File: src/rtl/sfx_apu.sv
// Multi-channel one-shot sound-effect generator: per-channel square/saw/noise
// voices with a linear release envelope, a priority or saturating mixer and a PWM pin.
module sfx_apu #(
    parameter int NUM_CH      = 3,
    parameter int PERIOD_BITS = 16,
    parameter int DUR_BITS    = 12,
    parameter int MIX_MODE    = 0
) (
    input  logic                          clk,
    input  logic                          reset,
    input  logic [NUM_CH-1:0]             trig,
    input  logic                          env_tick,
    input  logic [NUM_CH*PERIOD_BITS-1:0] period,
    input  logic [NUM_CH*2-1:0]           mode,
    input  logic [NUM_CH*DUR_BITS-1:0]    duration,
    output logic [NUM_CH-1:0]             active,
    output logic [7:0]                    sample,
    output logic                          sound
);

    typedef enum logic {
        IDLE    = 1'b0,
        PLAYING = 1'b1
    } ch_state_e;

    logic [7:0] level_arr [NUM_CH];
    logic [7:0] mix_next;
    logic [7:0] sample_reg;
    logic [7:0] pwm_cnt_reg;
    logic       sound_reg;

    genvar gi;
    generate
        for (gi = 0; gi < NUM_CH; gi++) begin : g_ch
            ch_state_e               state_reg, state_next;
            logic [DUR_BITS-1:0]     dur_reg, dur_next;
            logic [PERIOD_BITS-1:0]  phase_reg, phase_next;
            logic                    square_reg, square_next;
            logic [7:0]              ramp_reg, ramp_next;
            logic [7:0]              lfsr_reg, lfsr_next;
            logic [PERIOD_BITS-1:0]  ch_period;
            logic [1:0]              ch_mode;
            logic [DUR_BITS-1:0]     ch_dur;
            logic                    wrap;
            logic [7:0]              raw;
            logic [3:0]              vol;
            logic [7:0]              level;

            assign ch_period = period[gi*PERIOD_BITS +: PERIOD_BITS];
            assign ch_mode   = mode[gi*2 +: 2];
            assign ch_dur    = duration[gi*DUR_BITS +: DUR_BITS];

            always_ff @(posedge clk) begin
                if (reset) begin
                    state_reg  <= IDLE;
                    dur_reg    <= '0;
                    phase_reg  <= '0;
                    square_reg <= 1'b0;
                    ramp_reg   <= 8'd0;
                    lfsr_reg   <= 8'hA5 ^ 8'(gi);
                end else begin
                    state_reg  <= state_next;
                    dur_reg    <= dur_next;
                    phase_reg  <= phase_next;
                    square_reg <= square_next;
                    ramp_reg   <= ramp_next;
                    lfsr_reg   <= lfsr_next;
                end
            end

            // Trigger has priority over the duration countdown in the same cycle.
            always_comb begin
                state_next = state_reg;
                dur_next   = dur_reg;
                if (trig[gi]) begin
                    dur_next   = ch_dur;
                    state_next = (ch_dur != '0) ? PLAYING : IDLE;
                end else if (state_reg == PLAYING && env_tick) begin
                    if (dur_reg == DUR_BITS'(1)) begin
                        dur_next   = '0;
                        state_next = IDLE;
                    end else begin
                        dur_next = dur_reg - DUR_BITS'(1);
                    end
                end
            end

            // Period 0 and 1 both wrap every clock; the LFSR keeps running across notes.
            always_comb begin
                wrap        = (ch_period == '0) || (phase_reg >= ch_period - PERIOD_BITS'(1));
                phase_next  = phase_reg;
                square_next = square_reg;
                ramp_next   = ramp_reg;
                lfsr_next   = lfsr_reg;
                if (trig[gi]) begin
                    phase_next  = '0;
                    square_next = 1'b0;
                    ramp_next   = 8'd0;
                end else if (state_reg == PLAYING) begin
                    if (wrap) begin
                        phase_next  = '0;
                        square_next = ~square_reg;
                        ramp_next   = ramp_reg + 8'd1;
                        lfsr_next   = {lfsr_reg[6:0],
                                       lfsr_reg[7] ^ lfsr_reg[5] ^ lfsr_reg[4] ^ lfsr_reg[3]};
                    end else begin
                        phase_next = phase_reg + PERIOD_BITS'(1);
                    end
                end
            end

            always_comb begin
                raw = 8'd0;
                if (state_reg == PLAYING) begin
                    case (ch_mode)
                        2'd0:    raw = square_reg ? 8'hFF : 8'h00;
                        2'd1:    raw = ramp_reg;
                        2'd2:    raw = lfsr_reg;
                        default: raw = 8'd0;
                    endcase
                end
                vol   = (dur_reg >= DUR_BITS'(15)) ? 4'd15 : dur_reg[3:0];
                level = 8'(({4'd0, raw} * {8'd0, vol}) >> 4);
            end

            assign active[gi]    = (state_reg == PLAYING);
            assign level_arr[gi] = level;
        end

        if (MIX_MODE == 0) begin : g_prio
            // Walk from the highest index down so the lowest active index wins.
            always_comb begin
                mix_next = 8'd0;
                for (int i = NUM_CH - 1; i >= 0; i--) begin
                    if (active[i]) begin
                        mix_next = level_arr[i];
                    end
                end
            end
        end else begin : g_sum
            logic [10:0] sum;
            always_comb begin
                sum = 11'd0;
                for (int i = 0; i < NUM_CH; i++) begin
                    sum = sum + {3'd0, level_arr[i]};
                end
                mix_next = (sum > 11'd255) ? 8'hFF : sum[7:0];
            end
        end
    endgenerate

    always_ff @(posedge clk) begin
        if (reset) begin
            sample_reg  <= 8'd0;
            pwm_cnt_reg <= 8'd0;
            sound_reg   <= 1'b0;
        end else begin
            sample_reg  <= mix_next;
            pwm_cnt_reg <= pwm_cnt_reg + 8'd1;
            sound_reg   <= (pwm_cnt_reg < sample_reg);
        end
    end

    assign sample = sample_reg;
    assign sound  = sound_reg;

endmodule

File: config.mk
export PLATFORM = ihp-sg13g2
export DESIGN_NAME = sfx_apu
export DESIGN_NICKNAME = d
export VERILOG_FILES = /design/src/rtl/sfx_apu.sv
export SDC_FILE = /design/constraint.sdc
export NUM_CORES = 1
export LEC_CHECK = 0
export BUFFER_PORTS_ARGS = -buffer_cell sg13g2_buf_1
export CORE_ASPECT_RATIO = 1.4
export CORE_MARGIN = 20
export CORE_UTILIZATION = 57
export CTS_CLUSTER_DIAMETER = 40
export DETAILED_ROUTE_END_ITERATION = 12
export GPL_TIMING_DRIVEN = 0
export PLACE_DENSITY = 0.86
export SETUP_SLACK_MARGIN = 0.3
export SKIP_CTS_REPAIR_TIMING = 1
export SYNTH_ARGS = -nofsm -noshare
export SYNTH_HDL_FRONTEND = slang
export SYNTH_SLANG_ARGS = --single-unit
File: constraint.sdc
create_clock -name clk -period 2.8 [get_ports clk]
set_input_delay 0.42 -clock clk [delete_from_list [all_inputs] [get_ports clk]]
set_output_delay 0.42 -clock clk [all_outputs]
set_load 0.02 [all_outputs]
File: ihp-sg13g2_excerpts/config.mk
# Excerpt of ihp-sg13g2/config.mk
# A value set with ?= is a default, which the design's own settings replace.
export DONT_USE_CELLS += \
sg13g2_lgcp_1 \
sg13g2_sighold \
sg13g2_slgcp_1 \
sg13g2_dfrbp_2
export IO_PLACER_V ?= Metal2
export IO_PLACER_H ?= Metal3
export MIN_ROUTING_LAYER    ?= Metal2
export MAX_ROUTING_LAYER    ?= Metal5
File: ihp-sg13g2_excerpts/tech.lef
# Excerpt of ihp-sg13g2/lef/sg13g2_tech.lef
LAYER Metal1
  TYPE ROUTING ;
  DIRECTION HORIZONTAL ;
  PITCH 0.42 ;
  WIDTH 0.16 ;
END Metal1
LAYER Metal2
  TYPE ROUTING ;
  DIRECTION VERTICAL ;
  PITCH 0.48 ;
  WIDTH 0.20 ;
END Metal2
LAYER Metal3
  TYPE ROUTING ;
  DIRECTION HORIZONTAL ;
  PITCH 0.42 ;
  WIDTH 0.20 ;
END Metal3
LAYER Metal4
  TYPE ROUTING ;
  DIRECTION VERTICAL ;
  PITCH 0.48 ;
  WIDTH 0.20 ;
END Metal4
LAYER Metal5
  TYPE ROUTING ;
  DIRECTION HORIZONTAL ;
  PITCH 0.42 ;
  WIDTH 0.20 ;
END Metal5
# Excerpt of ihp-sg13g2/lef/sg13g2_stdcell.lef
SITE CoreSite
  CLASS CORE ;
  SIZE 0.48 BY 3.78 ;
END CoreSite
File: ihp-sg13g2_excerpts/setRC.tcl
# Excerpt of ihp-sg13g2/setRC.tcl
# Resistance in kohm and capacitance in pF, per um of wire. Final timing uses extracted values instead.
set_layer_rc -layer Metal2 -resistance 2.53519E-03 -capacitance 1.69121E-04
set_layer_rc -layer Metal3 -resistance 1.54329E-03 -capacitance 1.82832E-04
set_layer_rc -layer Metal4 -resistance 6.31424E-04 -capacitance 1.66454E-04
set_layer_rc -layer Metal5 -resistance 6.84051E-04 -capacitance 8.57431E-05
set_wire_rc -signal -resistance 2.07259E-03 -capacitance 1.73072E-04
set_wire_rc -clock -resistance 2.48603E-03 -capacitance 1.44812E-04
File: ihp-sg13g2_excerpts/cells.lib
/* Parts of the Liberty data used for synthesis and timing (excerpt, values as in the source). It
   holds, for a selection of cell families, the type with the most total area after synthesis (run
   1). It also covers part of the worst setup path after layout (run 1). Some of that path's arcs
   have their delay table, in full. Where several tables fit an arc's edges, the slowest sets its
   delay; tables that set no delay on this path are left out. The other tables are samples, cut to
   their first index points. Other cells, attributes and tables are omitted. */
/* ihp-sg13g2/lib/sg13g2_stdcell_typ_1p20V_25C.lib */
library (sg13g2_stdcell_typ_1p20V_25C) {
  delay_model : table_lookup;
  capacitive_load_unit (1,pf);
  leakage_power_unit : "1pW";
  time_unit : "1ns";
  voltage_unit : "1V";
  nom_temperature : 25;
  nom_voltage : 1.2;
  operating_conditions (sg13g2_stdcell_typ_1p20V_25C) {
    process : 1;
    temperature : 25;
    voltage : 1.2;
  }
  lu_table_template (TIMING_DELAY_7x7ds1) {
    variable_1 : input_net_transition;
    variable_2 : total_output_net_capacitance;
  }
  power_lut_template (passive_POWER_7x1ds1) {
    variable_1 : input_transition_time;
  }
  cell (sg13g2_a21oi_1) {
    area : 9.072;
    cell_leakage_power : 114.477;
    pin (Y) {
      direction : "output";
      function : "!((A1*A2)+B1)";
    }
    pin (A1) {
      direction : "input";
      capacitance : 0.00301392;
      rise_capacitance : 0.00298592;
      fall_capacitance : 0.00304192;
    }
    pin (A2) {
      direction : "input";
      capacitance : 0.00304949;
      rise_capacitance : 0.00309582;
      fall_capacitance : 0.00300316;
    }
    pin (B1) {
      direction : "input";
      capacitance : 0.00287829;
      rise_capacitance : 0.0029488;
      fall_capacitance : 0.00280779;
    }
  }
  cell (sg13g2_buf_8) {
    area : 23.5872;
    pin (X) {
      direction : "output";
      function : "A";
      timing () {
        related_pin : "A";
        timing_sense : positive_unate;
        timing_type : combinational;
        cell_fall (TIMING_DELAY_7x7ds1) {
          index_1 ("0.0186, 0.0966, 0.174, 0.3294, 0.6408, 1.263, 2.5074");
          index_2 ("0.001, 0.1872, 0.312, 0.5184, 0.864, 1.44, 2.4");
          values ( \
            "0.0630408, 0.128584, 0.164302, 0.222447, 0.319423, 0.480942, 0.749679", \
            "0.100198, 0.166951, 0.202729, 0.260967, 0.357986, 0.519298, 0.787991", \
            "0.124937, 0.193854, 0.229647, 0.287936, 0.384826, 0.546217, 0.814808", \
            "0.160674, 0.234479, 0.270332, 0.328381, 0.425315, 0.58644, 0.855168", \
            "0.209615, 0.292884, 0.329405, 0.386781, 0.483137, 0.643491, 0.912004", \
            "0.270826, 0.368124, 0.405768, 0.465241, 0.5607, 0.720198, 0.98756", \
            "0.347584, 0.465706, 0.509064, 0.569767, 0.666411, 0.82741, 1.09411" \
          );
        }
      }
    }
    pin (A) {
      direction : "input";
      capacitance : 0.00856578;
      rise_capacitance : 0.00870885;
      fall_capacitance : 0.00842272;
    }
  }
  cell (sg13g2_dfrbpq_1) {
    area : 48.9888;
    cell_leakage_power : 510.516;
    pin (Q) {
      direction : "output";
      function : "IQ";
    }
    pin (CLK) {
      direction : "input";
      capacitance : 0.00276968;
      rise_capacitance : 0.00296935;
      fall_capacitance : 0.00253673;
      internal_power () {
        rise_power (passive_POWER_7x1ds1) {
          index_1 ("0.0186, 0.0966");
          values ( \
            "0.0110468, 0.0106605" \
          );
        }
      }
    }
    pin (D) {
      direction : "input";
      capacitance : 0.00141962;
      rise_capacitance : 0.00140953;
      fall_capacitance : 0.00142972;
    }
    pin (RESET_B) {
      direction : "input";
      capacitance : 0.00508666;
      rise_capacitance : 0.00509659;
      fall_capacitance : 0.00507838;
    }
    ff (IQ,IQN) {
      clear : "RESET_B'";
      clocked_on : "CLK";
      next_state : "D";
    }
  }
  cell (sg13g2_mux2_2) {
    area : 19.9584;
    pin (X) {
      direction : "output";
      function : "(!S*A0)+(S*A1)";
      timing () {
        related_pin : "S";
        timing_sense : positive_unate;
        timing_type : combinational;
        when : "(!A0 * A1)";
        cell_fall (TIMING_DELAY_7x7ds1) {
          index_1 ("0.0186, 0.0966, 0.174, 0.3294, 0.6408, 1.263, 2.5074");
          index_2 ("0.001, 0.0468, 0.078, 0.1296, 0.216, 0.36, 0.6");
          values ( \
            "0.129359, 0.208098, 0.245825, 0.305099, 0.401617, 0.561606, 0.827789", \
            "0.16078, 0.239513, 0.277549, 0.336717, 0.43339, 0.593449, 0.860206", \
            "0.184982, 0.264767, 0.302877, 0.362261, 0.45912, 0.619209, 0.885455", \
            "0.22366, 0.306787, 0.345415, 0.405203, 0.502309, 0.662273, 0.928614", \
            "0.281418, 0.371096, 0.410847, 0.471371, 0.568473, 0.729071, 0.995039", \
            "0.359791, 0.461775, 0.503719, 0.566228, 0.663517, 0.823924, 1.09", \
            "0.466823, 0.587272, 0.633691, 0.699675, 0.7999, 0.959665, 1.22613" \
          );
        }
      }
    }
    pin (A0) {
      direction : "input";
      capacitance : 0.00277208;
      rise_capacitance : 0.00281155;
      fall_capacitance : 0.0027326;
    }
    pin (A1) {
      direction : "input";
      capacitance : 0.00287527;
      rise_capacitance : 0.00291488;
      fall_capacitance : 0.00283566;
    }
    pin (S) {
      direction : "input";
      capacitance : 0.00504218;
      rise_capacitance : 0.0050886;
      fall_capacitance : 0.00499575;
    }
  }
  cell (sg13g2_nand2b_1) {
    area : 9.072;
    pin (Y) {
      direction : "output";
      function : "!(!A_N*B)";
      timing () {
        related_pin : "A_N";
        timing_sense : positive_unate;
        timing_type : combinational;
        cell_fall (TIMING_DELAY_7x7ds1) {
          index_1 ("0.0186, 0.0966, 0.174, 0.3294, 0.6408, 1.263, 2.5074");
          index_2 ("0.001, 0.0234, 0.039, 0.0648, 0.108, 0.18, 0.3");
          values ( \
            "0.0626503, 0.158686, 0.222765, 0.32854, 0.505194, 0.799829, 1.29049", \
            "0.0948581, 0.191487, 0.25572, 0.361616, 0.538731, 0.83314, 1.32399", \
            "0.11484, 0.211766, 0.276001, 0.381948, 0.558875, 0.853438, 1.34449", \
            "0.142651, 0.240671, 0.305152, 0.411212, 0.588038, 0.882696, 1.37386", \
            "0.179495, 0.280579, 0.34457, 0.450354, 0.627321, 0.922105, 1.41301", \
            "0.224471, 0.333789, 0.397423, 0.502937, 0.67897, 0.973889, 1.46451", \
            "0.27708, 0.403655, 0.467955, 0.573956, 0.750569, 1.04411, 1.53455" \
          );
        }
      }
    }
    pin (A_N) {
      direction : "input";
      capacitance : 0.00224218;
      rise_capacitance : 0.0022721;
      fall_capacitance : 0.00221226;
    }
    pin (B) {
      direction : "input";
      capacitance : 0.00302537;
      rise_capacitance : 0.00314371;
      fall_capacitance : 0.00290704;
    }
  }
  cell (sg13g2_nor2_1) {
    area : 7.2576;
    cell_leakage_power : 82.9235;
    pin (Y) {
      direction : "output";
      function : "!(A+B)";
    }
    pin (A) {
      direction : "input";
      capacitance : 0.00304068;
      rise_capacitance : 0.00301218;
      fall_capacitance : 0.00306918;
    }
    pin (B) {
      direction : "input";
      capacitance : 0.00291906;
      rise_capacitance : 0.00299277;
      fall_capacitance : 0.00284534;
    }
  }
  cell (sg13g2_o21ai_1) {
    area : 9.072;
    cell_leakage_power : 126.64;
    pin (Y) {
      direction : "output";
      function : "!((A1+A2)*B1)";
    }
    pin (A1) {
      direction : "input";
      capacitance : 0.00337155;
      rise_capacitance : 0.00346418;
      fall_capacitance : 0.00327892;
    }
    pin (A2) {
      direction : "input";
      capacitance : 0.0033406;
      rise_capacitance : 0.00352754;
      fall_capacitance : 0.00315366;
    }
    pin (B1) {
      direction : "input";
      capacitance : 0.00320963;
      rise_capacitance : 0.00329962;
      fall_capacitance : 0.00311964;
    }
  }
  cell (sg13g2_xnor2_1) {
    area : 14.5152;
    cell_leakage_power : 194.767;
    pin (Y) {
      direction : "output";
      function : "!(A^B)";
    }
    pin (A) {
      direction : "input";
      capacitance : 0.00562179;
      rise_capacitance : 0.00565498;
      fall_capacitance : 0.0055886;
    }
    pin (B) {
      direction : "input";
      capacitance : 0.00508831;
      rise_capacitance : 0.00510961;
      fall_capacitance : 0.00506701;
    }
  }
}
# Cells and area after synthesis (run 1), for the excerpt's cell types
# synth_cell_usage
cell,count,area_um2
dfrbpq_1,155,7593.3
xnor2_1,127,1843.4
nor2_1,244,1770.9
o21ai_1,169,1533.2
a21oi_1,150,1360.8
nand2b_1,48,435.5
buf_8,10,235.9
mux2_2,1,20.0
other types (32),1162,11637.9
total,2066,26430.7

# Slew, load and delay along the final worst setup path (run 1)
# With extracted wires. A load is pins plus wire; the timer also models wire resistance, so a delay can differ from the table's value at that load.
# layout_launch
path_type,register -> register
launch_clk_at_ns,0.3738
# layout_path_arcs
cell,pins,edge_in_out,input_wire_delay_ns,input_transition_ns,load_cap_pF,arc_delay_ns
dfrbpq_1,CLK->Q,rise->fall,0.0000,0.0270,0.0150,0.1926
nor4_2,A->Y,fall->rise,0.0001,0.0541,0.0112,0.1840
buf_8,A->X,rise->rise,0.0001,0.1527,0.0367,0.1256
buf_16,A->X,rise->rise,0.0012,0.0365,0.0254,0.0694
nand3b_1,C->Y,rise->fall,0.0003,0.0210,0.0049,0.0848
buf_4,A->X,fall->fall,0.0000,0.0674,0.0147,0.0954
buf_8,A->X,fall->fall,0.0002,0.0273,0.0251,0.0757
and4_1,B->X,fall->fall,0.0001,0.0248,0.0071,0.0878
a221oi_1,B2->Y,fall->rise,0.0001,0.0355,0.0152,0.2404
xor2_1,A->X,rise->rise,0.0002,0.2474,0.0072,0.1872
xnor2_1,A->Y,rise->rise,0.0001,0.1035,0.0174,0.1844
o21ai_1,A1->Y,rise->fall,0.0003,0.1826,0.0054,0.1144
a221oi_1,A2->Y,fall->rise,0.0000,0.0678,0.0066,0.1875
buf_4,A->X,rise->rise,0.0001,0.1489,0.0278,0.1548
nand3_1,A->Y,rise->fall,0.0009,0.0480,0.0036,0.0696
and3_2,A->X,fall->fall,0.0000,0.0719,0.0097,0.1124
buf_8,A->X,fall->fall,0.0001,0.0320,0.0202,0.0762
mux2_2,S->X,fall->fall,0.0005,0.0233,0.0095,0.1459
nand2b_1,A_N->Y,fall->fall,0.0000,0.0457,0.0036,0.0850
a221oi_1,A1->Y,fall->rise,0.0000,0.0392,0.0110,0.2042
o21ai_1,A2->Y,rise->fall,0.0002,0.1981,0.0038,0.0933
# layout_capture
arrival_ns,3.1489
t_required_ns,3.0488
setup_slack_ns,-0.1001

==> qor.yml, run 1 <==
status: "finished with violations"
violations: "max-fanout violations, negative setup slack"
synth-seq-cells: 155
cts_made_buffers: 49
register_area_um2: 7595
synth-main-ff-cell: "dfrbpq_1"
power_mw: 6.352
grt_max_degree: 17
vdd_drop_max_mv: 3.587
drt-wirelength-per-cell_um: 23.97
fillers: 2180
drc: 0
clkTransAtPathRegs_ns: 0.03
post-route-util: 0.7005
cts_num_sinks: 155
port-buffer-count: 80
max_freq_mhz: 344.8
tightestPinTransition_ns: 0.3385
dieWidth_um: 222.0
fin_hold_ws_ns: 0.2566
synth_area_per_cell_um2: 12.79
crit_fanout: 6
dpl.hpwl_um: 44640
pre_cts_ws_ns: -0.5377
ys_seq_area_frac: 0.2873
clock_latency_ns: 0.38
postSynthCellCount: 2066
p_leak_nw: 1046
diodes: 0
gp_congestion: 0.5567
relSlewSlack: 0.8650
h-tree-depth: 5
critical_path_required_ns: 3.05
setup_viol: 4
grt_pass1_wl_um: 89340
track_usage: 0.1139
largest_reg_flops: 48
drive_gt1_frac: 0.1239
antenna_found_initial: 0
hold_viol_final: 0
postRouteAntennaNets: 0
drtIter0Drc: 1327
period_needed_ns: 2.900
drv_fanout: 1
rows: 66
layout_common_cells: "buf_1 (317), nor2_1 (227), o21ai_1 (169)"
drt-pass1-iter-count: 5
grt.overflow.total: 0
finalClockSkew_ns: 0.009509
initial_core_util: 0.5839
fin_crit_sh: 1.036
tapCellCount: 0
max-cap-violations: 0
yosysUniqueCellTypes: 40
cp.arrival_ns: 3.15
cts_tree: "built"
grt_pass1_vias: 14093
die_area_um2: 65440
layout_commonest_cell: "buf_1"
cts_buffer_depth: 3
nets: 2579
coreArea_um2: 45270
slew_viol_final: 0
min_path_type: "in -> reg"
die_y_um: 294.8
power_per_cell_area_nw_per_um2: 200.3
vias: 15731
critPathKind: "reg -> reg"
drt-total-wl_um: 59580
routed_via_density: 6.328
synth_warnings: 1
area_growth_pct: 19.97
synth_area_um2: 26430
rsz0062_at_grt: "yes"
worst_setup_path_start_kind: "register"
ioPinCount: 108
cts-root-buf: "buf_8"
end_kind: "register"
setup_slack_ns: -0.1001
multi_input_area_um2: 16490
## cell type report
class,count,area share
Buffer,258,0.08279
Clock inverter,5,0.0008583
Inverter,69,0.01190
Clock buffer,49,0.04743
Tie cell,155,0.03548
Multi-Input combinational cell,1583,0.5201
Sequential cell,155,0.2395
Timing Repair Buffer,212,0.06191
## power breakdown
group	internal, mW	switching (mW)
Combinational	0.326	0.485
Sequential	3.03	0.0203
Clock	1.70	0.786
## worst max-delay path, stage by stage (launching register included)
cell and delay [ns]:
dfrbpq_1 0.19, nor4_2 0.18, buf_8 0.13, buf_16 0.07, nand3b_1 0.08, buf_4 0.10, buf_8 0.08, and4_1 0.09
a221oi_1 0.24, xor2_1 0.19, xnor2_1 0.18, o21ai_1 0.11, a221oi_1 0.19, buf_4 0.15, nand3_1 0.07, and3_2 0.11
buf_8 0.08, mux2_2 0.15, nand2b_1 0.08, a221oi_1 0.20, o21ai_1 0.09
## synth_stat cells (all sizes together), types with 13 or more instances
| library cell | count | share of area |
|---|---|---|
| buf | 258 | 0.088 |
| nor2 | 249 | 0.069 |
| o21ai | 169 | 0.058 |
| dfrbpq | 155 | 0.29 |
| a21oi | 151 | 0.052 |
| nand2 | 145 | 0.040 |
| xnor2 | 127 | 0.070 |
| nor3 | 100 | 0.037 |
| nand3 | 88 | 0.030 |
| nor2b | 72 | 0.025 |
| inv | 69 | 0.014 |
| mux2 | 55 | 0.038 |
| xor2 | 51 | 0.028 |
| nand2b | 49 | 0.017 |
| and2 | 48 | 0.016 |
| nand4 | 39 | 0.016 |
| a22oi | 38 | 0.016 |
| or2 | 36 | 0.012 |
| a221oi | 32 | 0.018 |
| nor4 | 32 | 0.017 |
| and3 | 22 | 0.011 |
| a21o | 21 | 0.010 |
| or3 | 21 | 0.010 |
| nand3b | 17 | 0.0082 |
| and4 | 13 | 0.0071 |
## per-stage QoR
step | std cells | TNS (ns) | cell area (um2)
after floorplan | 2220 | 0 | 27640
after global placement | 2300 | -0.1619 | 28220
after detailed placement | 2366 | -9.643 | 28690
after CTS | 2420 | -1.298 | 30230
after global routing | 2486 | -1.126 | 31710
final | 2486 | -0.2781 | 31710
## routing by layer
metal   share of wire  GRT usage  routed length (um)  vias to the layer above
Metal1              -          -                   -                     7770
Metal2           0.53     0.3122               31450                     7012
Metal3           0.37     0.1518               22310                      943
Metal4          0.097    0.01023                5797                        6
Metal5        0.00037          0                  22                        -
## final timing paths
check,slack (ns),endpoint,start,depth (start not counted)
hold / removal,0.26,g_ch[2].dur_reg[6],duration[30],3
setup / recovery,-0.10,sample[5],g_ch[2].dur_reg[4],20
hold reg to reg,0.31,g_ch[1].lfsr_reg[3],g_ch[1].lfsr_reg[2],2
setup reg to reg,-0.10,sample[5],g_ch[2].dur_reg[4],20
## cells by family (layout without fill, tap and decap cells)
group,Yosys count,after routing,synth area share
other,1,155,0.0002746
flip-flops,155,155,0.2873
multiplexers,55,55,0.03782
XOR/XNOR,178,178,0.09775
AO/OA/AOI/OAI,411,411,0.1533
buffers and inverters,327,593,0.1027
AND/OR/NAND/NOR,939,939,0.3209
Power figures use the tool's default switching activity.
==> inputs of run 2 (changes only) <==
--- a/config.mk
+++ b/config.mk
@@ -8,11 +8,11 @@
 export BUFFER_PORTS_ARGS = -buffer_cell sg13g2_buf_1
 export CORE_ASPECT_RATIO = 1.4
 export CORE_MARGIN = 20
-export CORE_UTILIZATION = 57
+export CORE_UTILIZATION = 44
 export CTS_CLUSTER_DIAMETER = 40
 export DETAILED_ROUTE_END_ITERATION = 12
 export GPL_TIMING_DRIVEN = 0
-export PLACE_DENSITY = 0.86
+export PLACE_DENSITY = 0.71
 export SETUP_SLACK_MARGIN = 0.3
 export SKIP_CTS_REPAIR_TIMING = 1
 export SYNTH_ARGS = -nofsm -noshare
==> qor.yml, run 2 (synthesis gave the netlist of run 1 again) <==
grt_max_degree: 17  # unchanged
cts_num_sinks: 155  # unchanged
drc: 0  # unchanged
fin_crit_sh: 1.008  # -0.02753
postRouteAntennaNets: 0  # unchanged
port-buffer-count: 80  # unchanged
vdd_drop_max_mv: 4.420  # +23%
ioPinCount: 108  # unchanged
critPathKind: "reg -> reg"
finalClockSkew_ns: 0.004871  # -0.004637 ns
min_path_type: "reg -> reg"
routed_via_density: 6.049  # -4.4%
largest_reg_flops: 48  # unchanged
crit_fanout: 8  # +2
wirelength_metal2_um: 32770  # +4.2%
wl_metal3_um: 22290  # about the same
drt-pass1-iter-count: 5  # unchanged
place_area_um2: 28690  # unchanged
die_area_um2: 81560  # +25%
drt-wirelength-per-cell_um: 23.39  # -2.4%
netSwitchingPower_mw: 1.406  # +8.8%
relSlewSlack: 0.8753  # +0.01027
cts-root-buf: "buf_16"
cts_buffer_depth: 3  # unchanged
initial_core_util: 0.4447  # -0.1392
worst_setup_path_start_kind: "register"
setup_slack_ns: -0.02301  # +0.07709 ns
clock_latency_ns: 0.29  # -0.09 ns
vias: 15226  # -3.2%
slew_viol_final: 0  # unchanged
diodes: 0  # unchanged
tapCellCount: 0  # unchanged
rows: 76  # +15%
clkPwrFrac: 0.471  # +0.080
fin_hold_ws_ns: 0.3167  # +0.06010 ns
coreArea_um2: 59430  # +31%
p_leak_nw: 1843  # +76%
status: "finished with violations"
dieWidth_um: 247.1  # +11%
grt_pass1_wl_um: 88980  # -0.41%
period_needed_ns: 2.823  # -0.07709 ns
h-tree-depth: 5  # unchanged
drt-total-wl_um: 58860  # -1.2%
cts_made_buffers: 49  # unchanged
p_int_mw: 5.918  # +17%
die_y_um: 330.0  # +12%
layout_common_cells: "buf_1 (342), nor2_1 (221), o21ai_1 (169)"
hold_viol_final: 0  # unchanged
violations: "max-fanout violations, negative setup slack"
sw_frac_of_total: 0.1919  # -0.01145
fillers: 3405  # +56%
drv_fanout: 1  # unchanged
nets: 2610  # +1.2%
antenna_found_initial: 0  # unchanged
critical_path_required_ns: 2.97  # -0.08 ns
seq_power_share: 0.418  # -0.063
finalInstanceArea_um2: 32940  # +3.9%
max_freq_mhz: 354.2  # +2.7%
drtIter0Drc: 1034  # -22%
setup_viol: 1  # -3
area_growth_pct: 24.60
cts_tree: "built"
gp_congestion: 0.5450  # -2.1%
grt_pass1_vias: 14087  # -0.043%
power_per_cell_area_nw_per_um2: 222.4  # +11%
track_usage: 0.09144  # -0.02249
dpl.hpwl_um: 45280  # +1.4%
max-cap-violations: 0  # unchanged
rsz0062_at_grt: "yes"
wl_metal4_um: 3792  # -35%
end_kind: "register"
drive_gt1_frac: 0.1267  # +0.002844
pwr-share-comb: 0.111  # -0.017
tightestPinTransition_ns: 0.3128  # -0.02575 ns
grt.overflow.total: 0  # unchanged
clkTransAtPathRegs_ns: 0.02  # about the same
cp.arrival_ns: 2.99  # -0.16 ns
layout_commonest_cell: "buf_1"
==> run 2: metal layers <==
metal | vias up | GRT usage | share of wire
Metal2 | 6766 | 0.2477 | 0.56
Metal4 | 2 | 0.006513 | 0.064
Metal5 | - | 0 | 0.00019
Metal3 | 602 | 0.1264 | 0.38
Metal1 | 7856 | - | -
==> run 2: path summary, 6_finish.rpt <==
check	cells past startpoint	to	start	slack, ns
worst min register to register	2	g_ch[1].lfsr_reg[3]	g_ch[1].lfsr_reg[2]	0.32
worst max register to register	19	sample[5]	g_ch[1].dur_reg[9]	-0.02
worst max-delay path	19	sample[5]	g_ch[1].dur_reg[9]	-0.02
worst min-delay path	2	g_ch[1].lfsr_reg[3]	g_ch[1].lfsr_reg[2]	0.32
==> run 2: layout make-up <==
class                      count  area, um2  area share
multi-input combinational   1583      16500      0.5009
tie                          155       1125     0.03416
buffer                       258       2774     0.08423
timing repair buffer         243       2313     0.07024
inverter                      69      377.4     0.01146
clock inverter                 5      27.22   0.0008264
sequential                   155       7599      0.2307
clock buffer                  49       2223     0.06749
==> run 2: stage by stage <==
stage                       util  setup TNS, ns  total power, mW  setup slack, ns  std cells
after CTS                 0.5207        -0.8686            7.288          -0.2607       2420
after global routing      0.5542        -0.6904            7.560          -0.1805       2517
after detailed placement  0.4828         -11.70            3.804          -0.4970       2366
after global placement    0.4748        -0.3302            3.763          -0.1835       2300
final                     0.5542       -0.02301            7.325         -0.02301       2517
after floorplan                -              0            3.596           0.1885       2220
==> run 2: worst max-delay path: stages (launching register included) <==
cell,delay (ns)
dfrbpq_1,0.17
buf_4,0.08
or4_1,0.19
buf_2,0.12
nor3_2,0.14
buf_2,0.13
buf_1,0.18
a221oi_1,0.13
xnor2_1,0.15
o21ai_1,0.16
buf_2,0.13
a21o_1,0.09
nand4_1,0.15
o21ai_1,0.07
buf_2,0.12
nand2_2,0.10
or4_1,0.22
and4_1,0.10
a221oi_1,0.17
o21ai_1,0.09
==> run 2: power groups by stage <==
stage	sequential, mW	combinational (mW)	clock, mW
global route	3.06	0.891	3.61
detailed placement	3.08	0.727	0
floorplan	3.08	0.519	0
global placement	3.08	0.687	0
CTS	3.06	0.731	3.50
finish	3.06	0.814	3.45
==> inputs of run 3 (changes only) <==
--- a/config.mk
+++ b/config.mk
@@ -12,9 +12,9 @@
 export CTS_CLUSTER_DIAMETER = 40
 export DETAILED_ROUTE_END_ITERATION = 12
 export GPL_TIMING_DRIVEN = 0
-export PLACE_DENSITY = 0.71
 export SETUP_SLACK_MARGIN = 0.3
 export SKIP_CTS_REPAIR_TIMING = 1
 export SYNTH_ARGS = -nofsm -noshare
 export SYNTH_HDL_FRONTEND = slang
 export SYNTH_SLANG_ARGS = --single-unit
+export TNS_END_PERCENT = 1
==> qor.yml, run 3 (synthesis gave the netlist of run 1 again) <==
r2r_end: "sample[5]"
rows: 76  # unchanged
h-tree-depth: 5  # unchanged
cts_made_buffers: 49  # unchanged
cp_slowest_cell: "or4_1"
die_area_um2: 81560  # unchanged
track_usage: 0.09058  # -0.0008601
critPathMaxStageDelay_ns: 0.21  # about the same
rsz0062_at_grt: "yes"
power_mw: 7.319  # about the same
grt_pass1_wl_um: 88060  # -1.0%
dpl.hpwl_um: 45540  # +0.58%
clock_latency_ns: 0.30  # about the same
layout_commonest_cell: "buf_1"
relSlewSlack: 0.8711  # -0.004120
tightestPinTransition_ns: 0.3231  # +0.01033 ns
finalInstanceArea_um2: 32170  # -2.3%
largest_reg_flops: 48  # unchanged
vdd_drop_max_mv: 10.67  # +140%
cts_buffer_depth: 3  # unchanged
slew_viol_final: 0  # unchanged
place_area_um2: 28650  # -0.14%
r2r_setup_slack_ns: 0.04  # +0.06 ns
drt-wirelength-per-cell_um: 23.40  # about the same
tns_ns: -0.01443  # +0.008584 ns
tapCellCount: 0  # unchanged
end_kind: "register"
clkTransAtPathRegs_ns: 0.02  # about the same
power_per_cell_area_nw_per_um2: 227.5  # +2.3%
setup_viol: 2  # +1
drive_gt1_frac: 0.1155  # -0.01124
dieWidth_um: 247.1  # unchanged
crit_family: "buffers and inverters"
initial_core_util: 0.4447  # unchanged
routed_via_density: 6.020  # -0.48%
drt-total-wl_um: 57530  # -2.3%
diodes: 0  # unchanged
finalClockSkew_ns: 0.007556  # +0.002685 ns
gp_congestion: 0.5376  # -1.4%
fin_hold_ws_ns: 0.3173  # +0.0005850 ns
critPathKind: "in -> reg"
fillers: 3462  # +1.7%
period_needed_ns: 2.814  # -0.009497 ns
critPathBufInv: 8  # +2
crit_fanout: 8  # unchanged
hold_viol_final: 0  # unchanged
max_freq_mhz: 355.4  # +0.34%
drc: 0  # unchanged
min_path_cells: 2  # unchanged
worst_setup_path_start_kind: "input pin"
critical_path_required_ns: 2.97  # about the same
setup_slack_ns: -0.01352  # +0.009497 ns
drt-pass1-iter-count: 7  # +2
reg2reg_depth: 22  # +3
post-route-util: 0.5412  # -0.01294
crit_chain: "buf_1 > buf_4 > buf_4 > mux2_1 > a22oi_1 > buf_1 > buf_4 > buf_4 > or2_1 > a221oi_1 > xnor2_1 > o21ai_1 > buf_2 > buf_1 > a221oi_1 > o21ai_1 > nand2_2 > or4_1 > and4_1 > a221oi_1 > o21ai_1"
cts_num_sinks: 155  # unchanged
cts-root-buf: "buf_16"
die_y_um: 330.0  # unchanged
status: "finished with violations"
cp.arrival_ns: 2.98  # about the same
violations: "max-fanout violations, negative setup slack"
ioPinCount: 108  # unchanged
crit_path_start: "mode[2]"
drv_fanout: 1  # unchanged
vias: 14804  # -2.8%
min_path_type: "reg -> reg"
hp-start: "g_ch[1].lfsr_reg[0]"
p_leak_nw: 1878  # +1.9%
antenna_found_initial: 0  # unchanged
port-buffer-count: 80  # unchanged
coreArea_um2: 59430  # unchanged
area_growth_pct: 21.69
postRouteAntennaNets: 0  # unchanged
grt.overflow.total: 0  # unchanged
nets: 2552  # -2.2%
cpMostUsedCell: "buf_4"
r2r-start: "g_ch[0].square_reg"
fin_crit_sh: 1.005  # -0.003392
max-cap-violations: 0  # unchanged
layout_common_cells: "buf_1 (297), nor2_1 (236), o21ai_1 (169)"
grt_max_degree: 17  # unchanged
grt_pass1_vias: 13898  # -1.3%
drtIter0Drc: 877  # -15%
hold_end: "g_ch[1].lfsr_reg[1]"
cts_tree: "built"
-- run 3: changes by cell type in the layout (fill, tap and decap cells not counted), sizes merged --
cell | previous run | this run
buf | 550 | 492
-- run 3: worst max-delay path by stage --
stage,slack (ns),cells past startpoint,to
global placement,-0.22,19,sample[5]
finish,-0.01,21,sample[5]
floorplan,0.19,18,sample[5]
detailed placement,-0.53,21,sample[5]
global route,-0.17,22,sample[6]
CTS,-0.28,18,sample[5]
-- run 3: per-stage QoR --
stage	setup slack [ns]	cells
CTS	-0.2756	2420
floorplan	0.1885	2220
global route	-0.1679	2459
detailed placement	-0.5300	2366
global placement	-0.2213	2300
finish	-0.01352	2459
-- run 3: tightest hold or removal path, stage by stage, from the launching register on --
cell	delay, ns
dfrbpq_1	0.19
nand2_1	0.04
a21oi_1	0.05
-- run 3: layout make-up --
class,instances,area [um2],share of cell area
Tie cell,155,1125,0.03497
Sequential cell,155,7597,0.2362
Clock buffer,49,2223,0.06910
Timing Repair Buffer,185,1755,0.05455
Clock inverter,5,27.22,0.0008461
Multi-Input combinational cell,1583,16410,0.5103
Buffer,258,2649,0.08236
Inverter,69,377.4,0.01173
-- run 3: routing by layer --
| layer | wire (um) | global-route usage |
|---|---|---|
| Metal3 | 22600 | 0.1255 |
| Metal2 | 31570 | 0.2443 |
| Metal5 | 24 | 0 |
| Metal4 | 3334 | 0.007159 |
-- run 3: power breakdown --
group | switching [mW] | internal, mW | total [mW]
registers | 0.0209 | 3.04 | 3.06
clock network | 0.923 | 2.54 | 3.46
logic | 0.469 | 0.328 | 0.797
total | 1.41 | 5.90 | 7.32
